## config.mk

```make
export PLATFORM = ihp-sg13g2
export DESIGN_NAME = vu_vmu_ctrl_ut_mc_flat
export DESIGN_NICKNAME = d
export VERILOG_FILES = /design/src/rtl/vu_vmu_ut_pkg.sv /design/src/rtl/vu_vmu_ctrl_ut_mc_if.sv /design/src/rtl/vu_vmu_ut_decode.sv /design/src/rtl/vu_vmu_ctrl_ut_mc.sv /design/src/flat_wrapper.sv
export SDC_FILE = /design/constraint.sdc
export NUM_CORES = 1
export LEC_CHECK = 0
export BUFFER_PORTS_ARGS = -buffer_cell sg13g2_buf_2
export CAP_MARGIN = 5
export CORE_ASPECT_RATIO = 0.8
export CORE_MARGIN = 30
export CORE_UTILIZATION = 31
export DETAILED_ROUTE_END_ITERATION = 8
export PLACE_DENSITY = 0.77
export SLEW_MARGIN = 0
export SYNTH_ARGS = -nofsm -noshare
export SYNTH_HDL_FRONTEND = slang
export SYNTH_SLANG_ARGS = --single-unit
```

## constraint.sdc

```tcl
create_clock -name clk -period 1.02 [get_ports clk]
set_clock_uncertainty 0.1 [all_clocks]
set_input_delay 0.102 -clock clk [delete_from_list [all_inputs] [get_ports clk]]
set_output_delay 0.102 -clock clk [all_outputs]
set_load 0.01 [all_outputs]
```

## src/rtl/vu_vmu_ut_pkg.sv

```systemverilog
// Shared opcodes, response codes, FSM state encoding and default field widths
// for the vector memory unit UT command controller.
package vu_vmu_ut_pkg;

    localparam int unsigned VlenSzDef   = 11;
    localparam int unsigned AddrSzDef   = 32;
    localparam int unsigned CmdSzDef    = 8;
    localparam int unsigned ErrCntSzDef = 8;

    // Low command bits forwarded to the writeback and store queues.
    localparam int unsigned WbCmdSz = 4;
    localparam int unsigned StCmdSz = 5;

    localparam logic [3:0] OpSync  = 4'b0000;
    localparam logic [3:0] OpLoad  = 4'b1100;
    localparam logic [3:0] OpStore = 4'b1101;
    localparam logic [2:0] OpAmo   = 3'b111;
    localparam logic [1:0] SyncSub = 2'b11;

    typedef enum logic [1:0] {
        RespNone = 2'd0,
        RespSync = 2'd1,
        RespErr  = 2'd2
    } resp_e;

    typedef enum logic [1:0] {
        StIdle = 2'd0,
        StSync = 2'd1,
        StResp = 2'd2
    } state_e;

endpackage

```

## src/rtl/vu_vmu_ctrl_ut_mc_if.sv

```systemverilog
// Command, immediate and response queues from the UT side plus the three
// dispatch queues toward issue, writeback and store.
interface vu_vmu_ctrl_ut_mc_if
    import vu_vmu_ut_pkg::*;
#(
    parameter int unsigned VLEN_SZ = VlenSzDef,
    parameter int unsigned ADDR_SZ = AddrSzDef,
    parameter int unsigned CMD_SZ  = CmdSzDef
);

    logic [CMD_SZ+VLEN_SZ-1:0]    utmcmdq_bits;
    logic                         utmcmdq_val;
    logic                         utmcmdq_rdy;

    logic [ADDR_SZ-1:0]           utmimmq_bits;
    logic                         utmimmq_val;
    logic                         utmimmq_rdy;

    logic [1:0]                   utmrespq_bits;
    logic                         utmrespq_val;
    logic                         utmrespq_rdy;

    logic [ADDR_SZ+VLEN_SZ-1:0]   iscmdq_enq_bits;
    logic                         iscmdq_enq_val;
    logic                         iscmdq_enq_rdy;

    logic [5+VLEN_SZ-1:0]         wbcmdq_enq_bits;
    logic                         wbcmdq_enq_val;
    logic                         wbcmdq_enq_rdy;

    logic [6+ADDR_SZ+VLEN_SZ-1:0] stcmdq_enq_bits;
    logic                         stcmdq_enq_val;
    logic                         stcmdq_enq_rdy;

    modport master (
        input  utmcmdq_bits,
        input  utmcmdq_val,
        output utmcmdq_rdy,
        input  utmimmq_bits,
        input  utmimmq_val,
        output utmimmq_rdy,
        output utmrespq_bits,
        output utmrespq_val,
        input  utmrespq_rdy,
        output iscmdq_enq_bits,
        output iscmdq_enq_val,
        input  iscmdq_enq_rdy,
        output wbcmdq_enq_bits,
        output wbcmdq_enq_val,
        input  wbcmdq_enq_rdy,
        output stcmdq_enq_bits,
        output stcmdq_enq_val,
        input  stcmdq_enq_rdy
    );

    modport slave (
        output utmcmdq_bits,
        output utmcmdq_val,
        input  utmcmdq_rdy,
        output utmimmq_bits,
        output utmimmq_val,
        input  utmimmq_rdy,
        input  utmrespq_bits,
        input  utmrespq_val,
        output utmrespq_rdy,
        input  iscmdq_enq_bits,
        input  iscmdq_enq_val,
        output iscmdq_enq_rdy,
        input  wbcmdq_enq_bits,
        input  wbcmdq_enq_val,
        output wbcmdq_enq_rdy,
        input  stcmdq_enq_bits,
        input  stcmdq_enq_val,
        output stcmdq_enq_rdy
    );

endinterface

```

## src/rtl/vu_vmu_ut_decode.sv

```systemverilog
// Combinational classification of a UT memory command code into exactly one
// of load, store, AMO, sync or invalid.
module vu_vmu_ut_decode
    import vu_vmu_ut_pkg::*;
(
    input  logic [7:2] cmd_i,
    output logic       is_ld_o,
    output logic       is_st_o,
    output logic       is_amo_o,
    output logic       is_sync_o,
    output logic       is_inv_o
);

    always_comb begin
        is_ld_o   = (cmd_i[7:4] == OpLoad);
        is_st_o   = (cmd_i[7:4] == OpStore);
        is_amo_o  = (cmd_i[7:5] == OpAmo);
        is_sync_o = (cmd_i[7:4] == OpSync) && (cmd_i[3:2] == SyncSub);
        is_inv_o  = ~(is_ld_o | is_st_o | is_amo_o | is_sync_o);
    end

endmodule

```

## src/rtl/vu_vmu_ctrl_ut_mc.sv

```systemverilog
// UT memory command controller: dispatches loads, stores and AMOs with zero
// latency and serialises sync/invalid commands through a response queue.
module vu_vmu_ctrl_ut_mc
    import vu_vmu_ut_pkg::*;
#(
    parameter int unsigned VLEN_SZ   = VlenSzDef,
    parameter int unsigned ADDR_SZ   = AddrSzDef,
    parameter int unsigned CMD_SZ    = CmdSzDef,
    parameter bit          AMO_IMM   = 1'b0,
    parameter int unsigned ERRCNT_SZ = ErrCntSzDef
) (
    input  logic                 clk,
    input  logic                 reset_n,
    vu_vmu_ctrl_ut_mc_if.master  ctrl_if,
    input  logic                 issue_busy,
    input  logic                 store_busy,
    output logic [ERRCNT_SZ-1:0] err_cnt
);

    logic [CMD_SZ-1:0]  cmd;
    logic [VLEN_SZ-1:0] vlen;
    logic [ADDR_SZ-1:0] addr;
    logic               cmd_val;
    logic               is_ld, is_st, is_amo, is_sync, is_inv;
    logic               ld_fire, st_fire, amo_fire;

    state_e                 state_q, state_d;
    resp_e                  code_q, code_d;
    logic                   inv_pend_q, inv_pend_d;
    logic [ERRCNT_SZ-1:0]   err_cnt_q, err_cnt_d;

    logic  cmd_rdy, imm_rdy, resp_val, is_val, wb_val, st_val;
    resp_e resp_code;

    assign cmd     = ctrl_if.utmcmdq_bits[VLEN_SZ +: CMD_SZ];
    assign vlen    = ctrl_if.utmcmdq_bits[VLEN_SZ-1:0];
    assign addr    = ctrl_if.utmimmq_bits;
    assign cmd_val = ctrl_if.utmcmdq_val;

    vu_vmu_ut_decode u_decode (
        .cmd_i     (cmd[7:2]),
        .is_ld_o   (is_ld),
        .is_st_o   (is_st),
        .is_amo_o  (is_amo),
        .is_sync_o (is_sync),
        .is_inv_o  (is_inv)
    );

    // Loads wait for stores to drain and vice versa; AMOs touch both paths.
    assign ld_fire  = cmd_val & is_ld & ctrl_if.utmimmq_val & ctrl_if.iscmdq_enq_rdy
                    & ctrl_if.wbcmdq_enq_rdy & ~store_busy;
    assign st_fire  = cmd_val & is_st & ctrl_if.utmimmq_val & ctrl_if.stcmdq_enq_rdy
                    & ~issue_busy;
    assign amo_fire = cmd_val & is_amo & (ctrl_if.utmimmq_val | ~AMO_IMM)
                    & ctrl_if.stcmdq_enq_rdy & ctrl_if.wbcmdq_enq_rdy & ~issue_busy;

    always_comb begin
        state_d    = state_q;
        code_d     = code_q;
        inv_pend_d = 1'b0;
        err_cnt_d  = err_cnt_q;
        cmd_rdy    = 1'b0;
        imm_rdy    = 1'b0;
        resp_val   = 1'b0;
        resp_code  = RespNone;
        is_val     = 1'b0;
        wb_val     = 1'b0;
        st_val     = 1'b0;

        case (state_q)
            StIdle: begin
                if (ld_fire) begin
                    cmd_rdy = 1'b1;
                    imm_rdy = 1'b1;
                    is_val  = 1'b1;
                    wb_val  = 1'b1;
                end else if (st_fire) begin
                    cmd_rdy = 1'b1;
                    imm_rdy = 1'b1;
                    st_val  = 1'b1;
                end else if (amo_fire) begin
                    cmd_rdy = 1'b1;
                    imm_rdy = AMO_IMM;
                    st_val  = 1'b1;
                    wb_val  = 1'b1;
                end else if (cmd_val & is_sync) begin
                    state_d = StSync;
                end else if (cmd_val & is_inv) begin
                    state_d    = StResp;
                    code_d     = RespErr;
                    inv_pend_d = 1'b1;
                end
            end

            StSync: begin
                if (~store_busy & ~issue_busy) begin
                    cmd_rdy   = 1'b1;
                    resp_val  = 1'b1;
                    resp_code = RespSync;
                    if (ctrl_if.utmrespq_rdy) begin
                        state_d = StIdle;
                    end else begin
                        state_d = StResp;
                        code_d  = RespSync;
                    end
                end
            end

            StResp: begin
                resp_val  = 1'b1;
                resp_code = code_q;
                // An invalid command is popped and counted only on its first cycle here.
                if (inv_pend_q) begin
                    cmd_rdy = 1'b1;
                    if (err_cnt_q != '1) begin
                        err_cnt_d = err_cnt_q + ERRCNT_SZ'(1);
                    end
                end
                if (ctrl_if.utmrespq_rdy) begin
                    state_d = StIdle;
                end
            end

            default: begin
                state_d = StIdle;
            end
        endcase
    end

    always_ff @(posedge clk) begin
        if (!reset_n) begin
            state_q    <= StIdle;
            code_q     <= RespNone;
            inv_pend_q <= 1'b0;
            err_cnt_q  <= '0;
        end else begin
            state_q    <= state_d;
            code_q     <= code_d;
            inv_pend_q <= inv_pend_d;
            err_cnt_q  <= err_cnt_d;
        end
    end

    assign ctrl_if.utmcmdq_rdy     = cmd_rdy;
    assign ctrl_if.utmimmq_rdy     = imm_rdy;
    assign ctrl_if.utmrespq_val    = resp_val;
    assign ctrl_if.utmrespq_bits   = resp_code;
    assign ctrl_if.iscmdq_enq_val  = is_val;
    assign ctrl_if.wbcmdq_enq_val  = wb_val;
    assign ctrl_if.stcmdq_enq_val  = st_val;
    assign ctrl_if.iscmdq_enq_bits = {addr, vlen};
    assign ctrl_if.wbcmdq_enq_bits = {is_amo, cmd[WbCmdSz-1:0], vlen};
    assign ctrl_if.stcmdq_enq_bits = {is_amo, cmd[StCmdSz-1:0], addr, vlen};

    assign err_cnt = err_cnt_q;

endmodule

```

## src/flat_wrapper.sv

```systemverilog
// flat-port wrapper written by rule: the top's interface ports become plain ports
module vu_vmu_ctrl_ut_mc_flat import vu_vmu_ut_pkg::*;
#(
    parameter int unsigned VLEN_SZ   = VlenSzDef,
    parameter int unsigned ADDR_SZ   = AddrSzDef,
    parameter int unsigned CMD_SZ    = CmdSzDef,
    parameter bit          AMO_IMM   = 1'b0,
    parameter int unsigned ERRCNT_SZ = ErrCntSzDef
)
  (clk, reset_n, issue_busy, store_busy, err_cnt, ctrl_if_utmcmdq_bits, ctrl_if_utmcmdq_val, ctrl_if_utmcmdq_rdy, ctrl_if_utmimmq_bits, ctrl_if_utmimmq_val, ctrl_if_utmimmq_rdy, ctrl_if_utmrespq_bits, ctrl_if_utmrespq_val, ctrl_if_utmrespq_rdy, ctrl_if_iscmdq_enq_bits, ctrl_if_iscmdq_enq_val, ctrl_if_iscmdq_enq_rdy, ctrl_if_wbcmdq_enq_bits, ctrl_if_wbcmdq_enq_val, ctrl_if_wbcmdq_enq_rdy, ctrl_if_stcmdq_enq_bits, ctrl_if_stcmdq_enq_val, ctrl_if_stcmdq_enq_rdy);
  vu_vmu_ctrl_ut_mc_if #(.VLEN_SZ(VLEN_SZ), .ADDR_SZ(ADDR_SZ), .CMD_SZ(CMD_SZ)) ctrl_if_i ();
  input  logic clk;
  input  logic reset_n;
  input  logic issue_busy;
  input  logic store_busy;
  output logic [ERRCNT_SZ-1:0] err_cnt;
  input wire logic [$bits(ctrl_if_i.utmcmdq_bits)-1:0] ctrl_if_utmcmdq_bits;
  input wire logic [$bits(ctrl_if_i.utmcmdq_val)-1:0] ctrl_if_utmcmdq_val;
  output wire logic [$bits(ctrl_if_i.utmcmdq_rdy)-1:0] ctrl_if_utmcmdq_rdy;
  input wire logic [$bits(ctrl_if_i.utmimmq_bits)-1:0] ctrl_if_utmimmq_bits;
  input wire logic [$bits(ctrl_if_i.utmimmq_val)-1:0] ctrl_if_utmimmq_val;
  output wire logic [$bits(ctrl_if_i.utmimmq_rdy)-1:0] ctrl_if_utmimmq_rdy;
  output wire logic [$bits(ctrl_if_i.utmrespq_bits)-1:0] ctrl_if_utmrespq_bits;
  output wire logic [$bits(ctrl_if_i.utmrespq_val)-1:0] ctrl_if_utmrespq_val;
  input wire logic [$bits(ctrl_if_i.utmrespq_rdy)-1:0] ctrl_if_utmrespq_rdy;
  output wire logic [$bits(ctrl_if_i.iscmdq_enq_bits)-1:0] ctrl_if_iscmdq_enq_bits;
  output wire logic [$bits(ctrl_if_i.iscmdq_enq_val)-1:0] ctrl_if_iscmdq_enq_val;
  input wire logic [$bits(ctrl_if_i.iscmdq_enq_rdy)-1:0] ctrl_if_iscmdq_enq_rdy;
  output wire logic [$bits(ctrl_if_i.wbcmdq_enq_bits)-1:0] ctrl_if_wbcmdq_enq_bits;
  output wire logic [$bits(ctrl_if_i.wbcmdq_enq_val)-1:0] ctrl_if_wbcmdq_enq_val;
  input wire logic [$bits(ctrl_if_i.wbcmdq_enq_rdy)-1:0] ctrl_if_wbcmdq_enq_rdy;
  output wire logic [$bits(ctrl_if_i.stcmdq_enq_bits)-1:0] ctrl_if_stcmdq_enq_bits;
  output wire logic [$bits(ctrl_if_i.stcmdq_enq_val)-1:0] ctrl_if_stcmdq_enq_val;
  input wire logic [$bits(ctrl_if_i.stcmdq_enq_rdy)-1:0] ctrl_if_stcmdq_enq_rdy;
  assign ctrl_if_i.utmcmdq_bits = ctrl_if_utmcmdq_bits;
  assign ctrl_if_i.utmcmdq_val = ctrl_if_utmcmdq_val;
  assign ctrl_if_utmcmdq_rdy = ctrl_if_i.utmcmdq_rdy;
  assign ctrl_if_i.utmimmq_bits = ctrl_if_utmimmq_bits;
  assign ctrl_if_i.utmimmq_val = ctrl_if_utmimmq_val;
  assign ctrl_if_utmimmq_rdy = ctrl_if_i.utmimmq_rdy;
  assign ctrl_if_utmrespq_bits = ctrl_if_i.utmrespq_bits;
  assign ctrl_if_utmrespq_val = ctrl_if_i.utmrespq_val;
  assign ctrl_if_i.utmrespq_rdy = ctrl_if_utmrespq_rdy;
  assign ctrl_if_iscmdq_enq_bits = ctrl_if_i.iscmdq_enq_bits;
  assign ctrl_if_iscmdq_enq_val = ctrl_if_i.iscmdq_enq_val;
  assign ctrl_if_i.iscmdq_enq_rdy = ctrl_if_iscmdq_enq_rdy;
  assign ctrl_if_wbcmdq_enq_bits = ctrl_if_i.wbcmdq_enq_bits;
  assign ctrl_if_wbcmdq_enq_val = ctrl_if_i.wbcmdq_enq_val;
  assign ctrl_if_i.wbcmdq_enq_rdy = ctrl_if_wbcmdq_enq_rdy;
  assign ctrl_if_stcmdq_enq_bits = ctrl_if_i.stcmdq_enq_bits;
  assign ctrl_if_stcmdq_enq_val = ctrl_if_i.stcmdq_enq_val;
  assign ctrl_if_i.stcmdq_enq_rdy = ctrl_if_stcmdq_enq_rdy;
  vu_vmu_ctrl_ut_mc #(.VLEN_SZ(VLEN_SZ), .ADDR_SZ(ADDR_SZ), .CMD_SZ(CMD_SZ), .AMO_IMM(AMO_IMM), .ERRCNT_SZ(ERRCNT_SZ)) u_core (.clk(clk), .reset_n(reset_n), .ctrl_if(ctrl_if_i), .issue_busy(issue_busy), .store_busy(store_busy), .err_cnt(err_cnt));
endmodule
```

Word level (Yosys, flattened, before mapping)
Index checks and enable logic that the tools add are counted.
{"block": "totals", "regBits": 13, "inputBits": 61, "elab_cells": 89}
{"block": "op_classes", "n_addsub": 1, "n_eq_ne": 16, "muxes": 36, "n_bitwise": 24, "reduce_logical": 8}
{"operator": "$mux 2", "n": 14}
{"operator": "$mux 1", "n": 17}
{"operator": "$and 1x1->1", "n": 16}
{"operator": "$ne 2x2->1 const B", "n": 6}
{"operator": "$add 8x1->8 const B", "n": 1}
{"operator": "$eq 4x4->1 const B", "n": 2}
{"operator": "$ne 8x8->1 const B", "n": 1}
{"operator": "$pmux 2 s2", "n": 2}
{"operator": "$reduce_and 8->1", "n": 1}
{"operator": "$pmux 2 s3", "n": 1}
{"operator": "$reduce_and 6->1", "n": 1}
{"operator": "$reduce_or 6->1", "n": 1}
{"operator": "$not 1->1", "n": 5}
{"operator": "$eq 2x2->1 const B", "n": 2}
{"operator": "$logic_not 4->1", "n": 1}
{"operator": "$ne 2x1->1 const B", "n": 2}
{"operator": "$eq 3x3->1 const B", "n": 1}
{"operator": "$ne 3x1->1 const B", "n": 1}
{"operator": "$or 1x1->1", "n": 3}
{"operator": "$pmux 1 s3", "n": 1}
{"operator": "$reduce_and 3->1", "n": 1}
{"operator": "$eq 2x1->1 const B", "n": 1}
{"operator": "$logic_not 2->1", "n": 1}
{"operator": "$pmux 1 s2", "n": 1}
{"operator": "other kinds (2)", "n": 2}

Depth between registers and ports, before layout
Gate-level depths: netlist (run 1).
{"block": "logic_depth", "depth_word": 12, "ltp_mapped": 5, "mapped_depth_nobuf": 5}

By module
A second synthesis (run 1) with hierarchy kept.
{"block": "hier_totals", "hier_cells": 223, "area_unflattened_um2": 2424.0}
{"module": "vu_vmu_ctrl_ut_mc", "n_inst": 1, "cells_each": 214, "area_per_inst_um2": 2331.5, "seq_area_each_um2": 636.9}
{"module": "vu_vmu_ut_decode", "n_inst": 1, "cells_each": 9, "area_per_inst_um2": 92.5, "seq_area_each_um2": 0.0}

Least setup slack after synthesis (run 1)
OpenSTA, ideal clock, no wires.
{"block": "synth_path", "kind": "register -> register", "startpoint": "register u_core.state_q[1]", "endpoint": "register u_core.err_cnt_q[3], in the netlist u_core.err_cnt[3]", "setup_ps": 117, "arrival_time_ps": 867, "required_time_ps": 803, "setup_slack_ps": -63, "stages_incl_launch_ff": 6, "synth_period_minus_slack_ps": 1083, "path_cell_list": "dfrbpq_1 nor2b_2 and2_2 and4_1 mux2_1 and2_1"}
{"block": "synth_between", "elab_chain_len": 2}
{"element": "start: declaration", "line": "vu_vmu_ctrl_ut_mc.sv:27", "rtl": "state_e state_q, state_d;"}
{"element": "start signal: assignment", "line": "vu_vmu_ctrl_ut_mc.sv:132", "rtl": "state_q <= StIdle;"}
{"element": "start signal: assignment", "line": "vu_vmu_ctrl_ut_mc.sv:137", "rtl": "state_q <= state_d;"}
{"element": "$eq 2x2->1", "line": "vu_vmu_ctrl_ut_mc.sv:70", "rtl": "case (state_q)"}
{"element": "$reduce_and 3->1 (no line)"}
{"element": "end signal: assignment", "line": "vu_vmu_ctrl_ut_mc.sv:140", "rtl": "err_cnt_q <= err_cnt_d;"}
{"element": "end: declaration", "line": "vu_vmu_ctrl_ut_mc.sv:30", "rtl": "logic [ERRCNT_SZ-1:0] err_cnt_q, err_cnt_d;"}
No other way between the ends.
A chain may end at the register's enable or synchronous reset.

Final worst setup path (run 1)
{"block": "layout_path", "startpoint": "register u_core.state_q[1]", "endpoint": "output ctrl_if_utmimmq_rdy"}
{"block": "layout_between", "elab_chain_len": 2}
{"element": "$logic_not 2->1", "line": "vu_vmu_ctrl_ut_mc.sv:70"}
{"element": "$mux 1", "line": "vu_vmu_ctrl_ut_mc.sv:70"}
{"element": "end: declaration", "line": "flat_wrapper.sv:22", "rtl": "output wire logic [$bits(ctrl_if_i.utmimmq_rdy)-1:0] ctrl_if_utmimmq_rdy;"}
No other way between the ends.

==> results of run 1 <==
registers in the layout, summed over array words and instances (netlist names):
name / flops
u_core.err_cnt: 8
u_core.code_q: 2
u_core.state_q: 2
u_core.inv_pend_q: 1
where the power goes:
| part | internal [uW] | total [uW] | switching, uW |
|---|---|---|---|
| Combinational | 89.2 | 185 | 96.2 |
| Sequential | 711 | 719 | 8.04 |
| Clock | 111 | 218 | 106 |
| Total | 911 | 1120 | 211 |
worst reg2reg max path: cells and delay by family (launching register included):
family	cells	stage delay, ns
and+or+nand+nor	4	0.39
buffers and inverters	2	0.18
DFF	1	0.21
AOI/OAI and AO/OA	1	0.11
how the worst min path moves through the flow:
stage | depth (start not counted) | slack [ns] | endpoint
6_report | 3 | 0.04 | u_core.err_cnt[7]
5_1_grt | 3 | 0.04 | u_core.err_cnt[7]
4_1_cts | 3 | 0.04 | u_core.err_cnt[7]
3_5_place_dp | 0 | 0.10 | ctrl_if_iscmdq_enq_bits[13]
3_3_place_gp | 0 | 0.10 | ctrl_if_iscmdq_enq_bits[13]
2_1_floorplan | 2 | 0.09 | u_core.err_cnt[7]
cell usage after synthesis (all sizes together) (4+ instances only):
cell / instances
nand2: 16
inv: 6
nand4: 5
buf: 108
or2: 4
dfrbpq: 13
a21oi: 6
o21ai: 6
nor2b: 5
nand3: 5
and3: 5
and2: 6
nor2: 7
cell type report:
type,instances,area (um2)
inverter,6,32.66
fill,485,4837
clock inverter,1,5.443
sequential,13,640.5
tie,13,94.35
clock buffer,3,43.55
multi-input combinational,82,872.7
timing repair buffer,78,658.6
metal layers:
metal   vias to the layer above  track usage
Metal1                      543            -
Metal3                       35      0.04248
Metal5                        -            0
Metal2                      508      0.08772
Metal4                        0     0.002645
per-stage QoR:
step	instance area [um2]	setup WS, ns	util	hold WS, ns
detailed placement	2067	-0.06697	0.2876	0.1041
floorplan	2353	0.002064	-	0.08661
global route	2348	-0.1540	0.3268	0.04175
global placement	2067	-0.01662	0.2876	0.1041
CTS	2277	-0.09524	0.3169	0.03747
finish	2348	-0.09666	0.3268	0.03867
logic make-up (layout without fill, tap and decap cells):
kind of cell / Yosys count / count (layout) / share of synthesized area
buffers and inverters: 114 / 88 / 0.3606
and+or+nand+nor: 63 / 63 / 0.2636
AOI/OAI and AO/OA: 16 / 16 / 0.07050
DFF: 13 / 13 / 0.2813
xor gates and xnor gates: 2 / 2 / 0.01282
other: 1 / 13 / 0.003205
muxes: 1 / 1 / 0.008013
what timing repair did:
| item | in CTS | in global routing |
|---|---|---|
| hold buffers | 0 | 0 |
| pin swaps | 16 | 4 |
| setup buffers | 39 | 4 |
| endpoints found under the setup margin | 17 | 19 |
| gates resized for setup | 13 | 8 |
==> summary.md, run 1 <==
| Metric | Value |
|---|---|
| Final period util | 1.095 |
| Vias per cell | 5.541 |
| Arr. time, crit path | 0.91 ns |
| Antenna diodes | 0 |
| Fin. max-slew vios | 0 |
| Commonest cells after routing, fill and taps aside | buf_2, buf_1, nand2_1 |
| First-pass GRT wire length | 7358 um |
| R2r endpoint | u_core.code_q[1] |
| Initial antenna violation count | 0 |
| Worst reg2reg path depth | 7 |
| Delay-heaviest family, CP | simple AND/OR/NAND/NOR gates |
| Metal4 WL post-DR | 146 um |
| Max-cap viol count | 0 |
| Largest net degree at the start of global routing | 9 |
| Bufs and invs on worst path | 2 |
| Worst vdd ir | 0.001827 V |
| Top Layer Used | Metal4 |
| CTS clock-pin slew for the worst setup and hold paths | 0.05 ns |
| CTS tree | done |
| Synth Flop Type | dfrbpq_1 |
| Yosys top cell area share | 0.3462 |
| H-Tree Level Count | 1 |
| Setup Crit Path Kind | register to output port |
| Final hold violation count | 0 |
| Post-synth top area cell | buf_1 |
| Via Count | 1086 |
| Vias in the first global route | 1074 |
| Fin crit period | 1.117 ns |
| Status | finished with violations |
| Leak pwr | 0.3126 uW |
| Crit path depth | 6 |
| # setup viols final | 18 |
| Worst path cell trace | nor2_2, and2_2, buf_1, and3_1, or2_1, buf_2 |
| Required time worst endpoint | 0.82 ns |
| Clk root buf | buf_4 |
| Worst hold-check path type | primary input to register |
| CP Max Fanout | 4 |
| CP max stage cell | dfrbpq_2 |
| Tap cell count | 0 |
| IO Port Bufs | 38 |
| CP Capture Point | ctrl_if_utmimmq_rdy |
| Die X-Extent | 155.6 um |
| CP max stage delay | 0.21 ns |
| Final net count | 258 |
| Fmax | 895.5 MHz |
| Routed wire per std cell | 26.07 um |
| Setup TNS | -0.8950 ns |
| DRC | 0 |
| DP Cell Count | 173 |
| Mapped Cells | 210 |
| Netlist cell types | 29 |
| Full die area | 21220 um2 |
| Starting density of the core | 0.3152 |
| Io pins | 185 |
| Routed Metal2 length | 3126 um |
| Total GRT Usage | 0.03164 |
| CP endpoint kind | output port |
| RR Startpoint | u_core.state_q[1] |
| Die Span Y | 136.4 um |
| DP Wirelength | 4132 um |
| Actual slew at the worst max-slew pin | 0.1909 ns |
| P per Cell Area | 478.0 nW/um2 |
| R2r setup slk | -0.09 ns |
| Seq/Total Area, Yosys | 0.2813 |
| GPL Wtd Cong | 0.4683 |
| Power Total | 1122 uW |
| Max-fanout violation count | 0 |
| Core box area | 7185 um2 |
| Commonest non-fill, non-tap cell in the layout | buf_2 |
| Metal3 WL | 1837 um |
| 1st-pass router iterations | 4 |
| Seq cells post-synth | 13 |
| Final ANT Viol Nets | 0 |
| CTS Sinks | 13 |
| Synth Cell Area | 2264 um2 |
| Violated checks | negative setup slack |
| Largest cells by area after synthesis | buf_1, dfrbpq_1, nand2_1 |
| Hold Startpoint | reset_n |
| P&R area growth vs syn | 3.686% |
| Unrepaired setup endpoints after global routing | true |
| WL final | 5110 um |
| Critical path startpoint | u_core.state_q[1] |
| Gr ovfl total | 0 |
| Avg Cell Area, Syn | 10.78 um2 |
| CP Launch Type | register |
| DRT iter0 DRCs | 60 |
| Warnings, synthesis | 1 |
| Clock Path Buffers | 2 |
| Setup WS post-layout | -0.09666 ns |
| Max-Slew Margin vs Limit | 0.9238 |
| Later-pin clock latency in the skew report | 0.17 ns |
| Number of CTS-inserted buffers | 3 |
| Layout Cells excl Fill | 196 |
| Cell Rows | 20 |
| Share of cells above drive strength 1 | 0.3367 |
(Power assumes the default switching activity.)
==> inputs of run 2 (changes only) <==
--- a/config.mk
+++ b/config.mk
@@ -9,9 +9,9 @@
 export CAP_MARGIN = 5
 export CORE_ASPECT_RATIO = 0.8
 export CORE_MARGIN = 30
-export CORE_UTILIZATION = 31
+export CORE_UTILIZATION = 35
 export DETAILED_ROUTE_END_ITERATION = 8
-export PLACE_DENSITY = 0.77
+export PLACE_DENSITY = 0.83
 export SLEW_MARGIN = 0
 export SYNTH_ARGS = -nofsm -noshare
 export SYNTH_HDL_FRONTEND = slang
==> constraint.sdc (replaced) <==
create_clock -name clk -period 1.1 [get_ports clk]
set_clock_uncertainty 0.1 [all_clocks]
set_input_delay 0.11 -clock clk [delete_from_list [all_inputs] [get_ports clk]]
set_output_delay 0.11 -clock clk [all_outputs]
set_load 0.01 [all_outputs]
==> summary.md, run 2 (synthesis gave the netlist of run 1 again) <==
| Metric | Value |
|---|---|
| Fmax | 933.1 MHz |
| Required time worst endpoint | 0.89 ns (+0.07 ns) |
| CP Capture Point | ctrl_if_utmcmdq_rdy |
| IO Port Bufs | 38 (unchanged) |
| Fillers | 406 (-16%) |
| Share of cells above drive strength 1 | 0.3295 (-0.007189) |
| Unrepaired setup endpoints after global routing | true |
| RR Startpoint | u_core.state_q[0] |
| DP Wirelength | 3544 um (-14%) |
| Routed wire per std cell | 24.05 um (-7.7%) |
| P per Cell Area | 468.6 nW/um2 (-2.0%) |
| Clock Path Buffers | 2 (unchanged) |
| Setup Crit Path Kind | register to output port |
| Largest net degree at the start of global routing | 9 (unchanged) |
| Initial antenna violation count | 0 (unchanged) |
| CP Max Fanout | 5 (+1) |
| Max-Slew Margin vs Limit | 0.9350 (+0.01116) |
| Max-cap viol count | 0 (unchanged) |
| CTS tree | done |
| Final hold violation count | 0 (unchanged) |
| CTS Sinks | 13 (unchanged) |
| 1st-pass router iterations | 4 (unchanged) |
| R2r endpoint | u_core.err_cnt[3] |
| DRC | 0 (unchanged) |
| Antenna diodes | 0 (unchanged) |
| R2r setup slk | 0.04 ns (+0.13 ns) |
| Post-DP Area | 2009 um2 (-2.8%) |
| Commonest non-fill, non-tap cell in the layout | buf_2 |
| Worst reg2reg path depth | 6 (-1) |
| Cell Rows | 18 (-10%) |
| WL final | 4233 um (-17%) |
| Status | complete, no violations |
| Final ANT Viol Nets | 0 (unchanged) |
| Sw frac | 0.1751 (-0.01249) |
| P_int | 833.5 uW (-8.5%) |
| Leak pwr | 0.2537 uW (-19%) |
| Worst hold-check path type | primary input to register |
| Worst vdd ir | 0.003207 V (+76%) |
| Die Span Y | 131.9 um (-3.3%) |
| Full die area | 19780 um2 (-6.8%) |
| Fin. max-slew vios | 0 (unchanged) |
| Clk root buf | buf_4 |
| P&R area growth vs syn | -4.728% |
| H-Tree Level Count | 1 (unchanged) |
| Seq pwr share | 0.658 (+0.018) |
| Actual slew at the worst max-slew pin | 0.1630 ns (-0.02798 ns) |
| Largest register FFs | 8 (unchanged) |
| Final net count | 238 (-7.8%) |
| Core box area | 6075 um2 (-15%) |
| Number of CTS-inserted buffers | 3 (unchanged) |
| # setup viols final | 0 (-18) |
| Max-fanout violation count | 0 (unchanged) |
| Clock power share | 0.192 (-0.002) |
| Vias in the first global route | 965 (-10%) |
| Combinational Power Share | 0.150 (-0.015) |
| Final period util | 0.9743 |
| Arr. time, crit path | 0.86 ns (-0.05 ns) |
| Io pins | 185 (unchanged) |
| Commonest cells after routing, fill and taps aside | buf_2, buf_1, nand2_1 |
| CP endpoint kind | output port |
| Via Count | 910 (-16%) |
| Fin crit period | 1.072 ns |
| Gr ovfl total | 0 (unchanged) |
| CP Launch Type | register |
| Net Sw Power | 177.0 uW (-16%) |
| Starting density of the core | 0.3728 (+0.05761) |
| Vias per cell | 5.170 (-6.7%) |
| GPL Wtd Cong | 0.4632 (-1.1%) |
| Design area | 2157 um2 (-8.1%) |
| DRT iter0 DRCs | 35 (-42%) |
| Die X-Extent | 149.9 um (-3.6%) |
| CTS clock-pin slew for the worst setup and hold paths | 0.04 ns (about the same) |
| Critical path startpoint | u_core.state_q[0] |
| Later-pin clock latency in the skew report | 0.17 ns (about the same) |
| Tap cell count | 0 (unchanged) |
| Total GRT Usage | 0.02877 (-0.002870) |
| Power Total | 1011 uW (-9.9%) |
| First-pass GRT wire length | 6249 um (-15%) |
-- run 2: final cells by class --
cell class	instances	area, um2	area share
Timing Repair Buffer	58	493.5	0.2288
Multi-Input combinational cell	82	847.3	0.3928
Clock buffer	3	43.55	0.02019
Tie cell	13	94.35	0.04373
Sequential cell	13	640.5	0.2969
Clock inverter	1	5.443	0.002523
Inverter	6	32.66	0.01514
-- run 2: through the flow --
step,hold WS (ns),setup TNS (ns),util,instances,worst slack [ns]
after floorplan,0.09461,0,-,222,0.01675
after global placement,0.1201,0,0.3306,165,0.04263
after detailed placement,0.1201,0,0.3306,165,0.02124
after CTS,0.04580,0,0.3453,172,0.0008431
after global routing,0.05060,-0.08852,0.3551,176,-0.02628
final,0.04842,0,0.3551,176,0.02831
-- run 2: power groups by stage --
| stage | registers [uW] | logic, uW | clock network [uW] |
|---|---|---|---|
| after detailed placement | 672 | 140 | 0 |
| after global routing | 665 | 169 | 219 |
| after global placement | 671 | 138 | 0 |
| after floorplan | 673 | 194 | 0 |
| final | 666 | 151 | 194 |
| after CTS | 664 | 145 | 202 |
-- run 2: worst min-delay path by stage --
| stage | from | endpoint | depth (start not counted) |
|---|---|---|---|
| detailed placement | ctrl_if_utmimmq_bits[26] | ctrl_if_iscmdq_enq_bits[37] | 0 |
| global placement | ctrl_if_utmimmq_bits[26] | ctrl_if_iscmdq_enq_bits[37] | 0 |
| CTS | reset_n | u_core.state_q[0] | 2 |
| finish | reset_n | u_core.state_q[0] | 2 |
| global route | reset_n | u_core.err_cnt[3] | 2 |
| floorplan | reset_n | u_core.err_cnt[7] | 2 |
-- run 2: layer usage --
| metal | GRT usage | wire length, um | vias up |
|---|---|---|---|
| Metal4 | 0.001357 | 21 | 0 |
| Metal3 | 0.04095 | 1491 | 6 |
| Metal5 | 0 | 0 | - |
| Metal1 | - | - | 500 |
| Metal2 | 0.07644 | 2721 | 404 |
-- run 2: worst max-delay path: stages (launching register included) --
cell and delay [ns]:
dfrbpq_2 0.21, nor2_2 0.07, and2_2 0.12, nand2_2 0.06, nor2_2 0.06, or3_1 0.09
buf_2 0.08
-- run 2: repair_timing --
item / CTS / global route
cloned: 0 / 0
pin swaps: 2 / 5
setup buffers: 3 / 4
hold buffers: 0 / 0
endpoints found under the setup margin: 5 / 11
gates resized for setup: 6 / 6
==> inputs of run 3 (changes only) <==
--- a/config.mk
+++ b/config.mk
@@ -5,7 +5,7 @@
 export SDC_FILE = /design/constraint.sdc
 export NUM_CORES = 1
 export LEC_CHECK = 0
-export BUFFER_PORTS_ARGS = -buffer_cell sg13g2_buf_2
+export BUFFER_PORTS_ARGS = -buffer_cell sg13g2_buf_4
 export CAP_MARGIN = 5
 export CORE_ASPECT_RATIO = 0.8
 export CORE_MARGIN = 30
==> summary.md, run 3 (synthesis gave the netlist of run 1 again) <==
| Metric | Value |
|---|---|
| Status | finished with violations |
| Violated checks | negative setup slack |
| GPL Wtd Cong | 0.4655 (+0.50%) |
| Power Total | 1046 uW (+3.5%) |
| Worst hold-check path type | primary input to register |
| # hold bufs at CTS | 0 (unchanged) |
| Max-fanout violation count | 0 (unchanged) |
| R2r endpoint | u_core.code_q[1] |
| Hold WS | 0.01082 ns (-0.03760 ns) |
| Final ANT Viol Nets | 0 (unchanged) |
| Share of cells above drive strength 1 | 0.3224 (-0.007141) |
| CTS Sinks | 13 (unchanged) |
| Arr. time, crit path | 0.95 ns (+0.09 ns) |
| P per Cell Area | 429.0 nW/um2 (-8.4%) |
| Final hold violation count | 0 (unchanged) |
| Setup Crit Path Kind | register to output port |
| Final period util | 1.054 (+0.07964) |
| IO Port Bufs | 38 (unchanged) |
| Vias in the first global route | 938 (-2.8%) |
| Fin. max-slew vios | 0 (unchanged) |
| Metal4 WL post-DR | 0 um (-100%) |
| Max-Slew Margin vs Limit | 0.9355 (about the same) |
| Max-cap viol count | 0 (unchanged) |
| Area of the multi-input gates | 854.6 um2 (+0.86%) |
| Clk root buf | buf_4 |
| Fin crit period | 1.159 ns (+0.08760 ns) |
| Io pins | 185 (unchanged) |
| # setup viols final | 6 (+6) |
| Setup TNS | -0.2224 ns (-0.2224 ns) |
| Hold Startpoint | reset_n |
| Vias per cell | 5.197 (+0.51%) |
| Via Count | 951 (+4.5%) |
| Die Span Y | 131.9 um (unchanged) |
| Flip-flop and latch area | 640.5 um2 (unchanged) |
| Routed Metal2 length | 2824 um (+3.8%) |
| Starting density of the core | 0.3728 (unchanged) |
| WL final | 4378 um (+3.4%) |
| R2r setup slk | -0.05 ns (-0.09 ns) |
| Final net count | 245 (+2.9%) |
| RR Startpoint | u_core.state_q[1] |
| Largest net degree at the start of global routing | 9 (unchanged) |
| Critical path startpoint | u_core.state_q[0] |
| H-Tree Level Count | 1 (unchanged) |
| First-pass GRT wire length | 6400 um (+2.4%) |
| Antenna diodes | 0 (unchanged) |
| Die X-Extent | 149.9 um (unchanged) |
| Worst vdd ir | 0.005894 V (+84%) |
| CP endpoint kind | output port |
| Metal3 WL | 1553 um (+4.2%) |
| CTS tree | done |
| DRC | 0 (unchanged) |
| 1st-pass router iterations | 3 (-1) |
| Routed wire per std cell | 23.92 um (-0.53%) |
| Setup WS post-layout | -0.05929 ns (-0.08760 ns) |
| Commonest cells after routing, fill and taps aside | buf_4, buf_1, nand2_1, tiehi, dfrbpq_1 |
| Number of CTS-inserted buffers | 3 (unchanged) |
| Worst reg2reg path depth | 7 (+1) |
| Commonest non-fill, non-tap cell in the layout | buf_4 |
| Fillers | 377 (-7.1%) |
| Leak pwr | 0.2448 uW (-3.5%) |
| CP Launch Type | register |
| Full die area | 19780 um2 (unchanged) |
| P&R area growth vs syn | 7.692% |
| Total GRT Usage | 0.02928 (+0.0005047) |
| Gr ovfl total | 0 (unchanged) |
| Initial antenna violation count | 0 (unchanged) |
| Clock Path Buffers | 2 (unchanged) |
| Core box area | 6075 um2 (unchanged) |
| Tap cell count | 0 (unchanged) |
| DP Wirelength | 3680 um (+3.8%) |
| Fmax | 862.6 MHz (-7.6%) |
| CTS clock-pin slew for the worst setup and hold paths | 0.05 ns (about the same) |
| Unrepaired setup endpoints after global routing | true |
| Required time worst endpoint | 0.89 ns (about the same) |
| DRT iter0 DRCs | 32 (-8.6%) |
| Actual slew at the worst max-slew pin | 0.1618 ns (-0.001165 ns) |
| CP Capture Point | ctrl_if_utmimmq_rdy |
| Cell Rows | 18 (unchanged) |
| Largest register FFs | 8 (unchanged) |
| Later-pin clock latency in the skew report | 0.17 ns (about the same) |
| CP Max Fanout | 5 (unchanged) |
run 3: cell types whose count changed in the layout (fill, tap and decap cells not counted), sizes merged:
cell / before / now
buf: 61 / 68
run 3: worst max-delay path, cell delays in order, from the launching register on:
cell,delay (ns)
dfrbpq_2,0.21
nor2_2,0.08
and2_2,0.13
buf_1,0.08
and3_1,0.11
or2_1,0.09
buf_8,0.08
run 3: how the worst min path moves through the flow:
stage | to | slack (ns) | cells past startpoint
global placement | ctrl_if_iscmdq_enq_bits[37] | 0.12 | 0
finish | u_core.err_cnt[7] | 0.01 | 3
global route | u_core.err_cnt[7] | 0.009 | 3
detailed placement | ctrl_if_iscmdq_enq_bits[37] | 0.12 | 0
floorplan | u_core.err_cnt[7] | 0.09 | 2
CTS | u_core.err_cnt[7] | 0.008 | 3
run 3: area by class of cell:
| type | count | share of cell area |
|---|---|---|
| tie | 13 | 0.03869 |
| timing repair buffer | 65 | 0.3147 |
| multi-input combinational | 82 | 0.3504 |
| inverter | 6 | 0.01339 |
| sequential | 13 | 0.2626 |
| clock buffer | 3 | 0.01786 |
| clock inverter | 1 | 0.002232 |
run 3: layer usage:
metal   part of all wire  vias to the layer above  track usage
Metal5                 0                        -            0
Metal4                 0                        0     0.001357
Metal3              0.35                        0      0.03896
Metal2              0.65                      434      0.08118
Metal1                 -                      517            -
run 3: what timing repair did:
| item | 4_1_cts | 5_1_grt |
|---|---|---|
| setup buffers | 6 | 6 |
| setup endpoints to repair | 5 | 16 |
| pin swaps | 2 | 9 |
| resized for setup | 5 | 11 |
run 3: where the power goes:
part / switching [uW] / internal (uW)
Sequential: 6.52 / 659
Clock: 95.9 / 103
Combinational: 85.9 / 95.3
run 3: through the flow:
stage                     area (um2)  cells  setup slack (ns)    util
after CTS                       2335    177          -0.01819  0.3844
after detailed placement        2228    167           0.03225  0.3668
after global placement          2228    167           0.03860  0.3668
final                           2439    183          -0.05929  0.4014
after global routing            2439    183           -0.1204  0.4014
after floorplan                 2351    222           0.01675       -
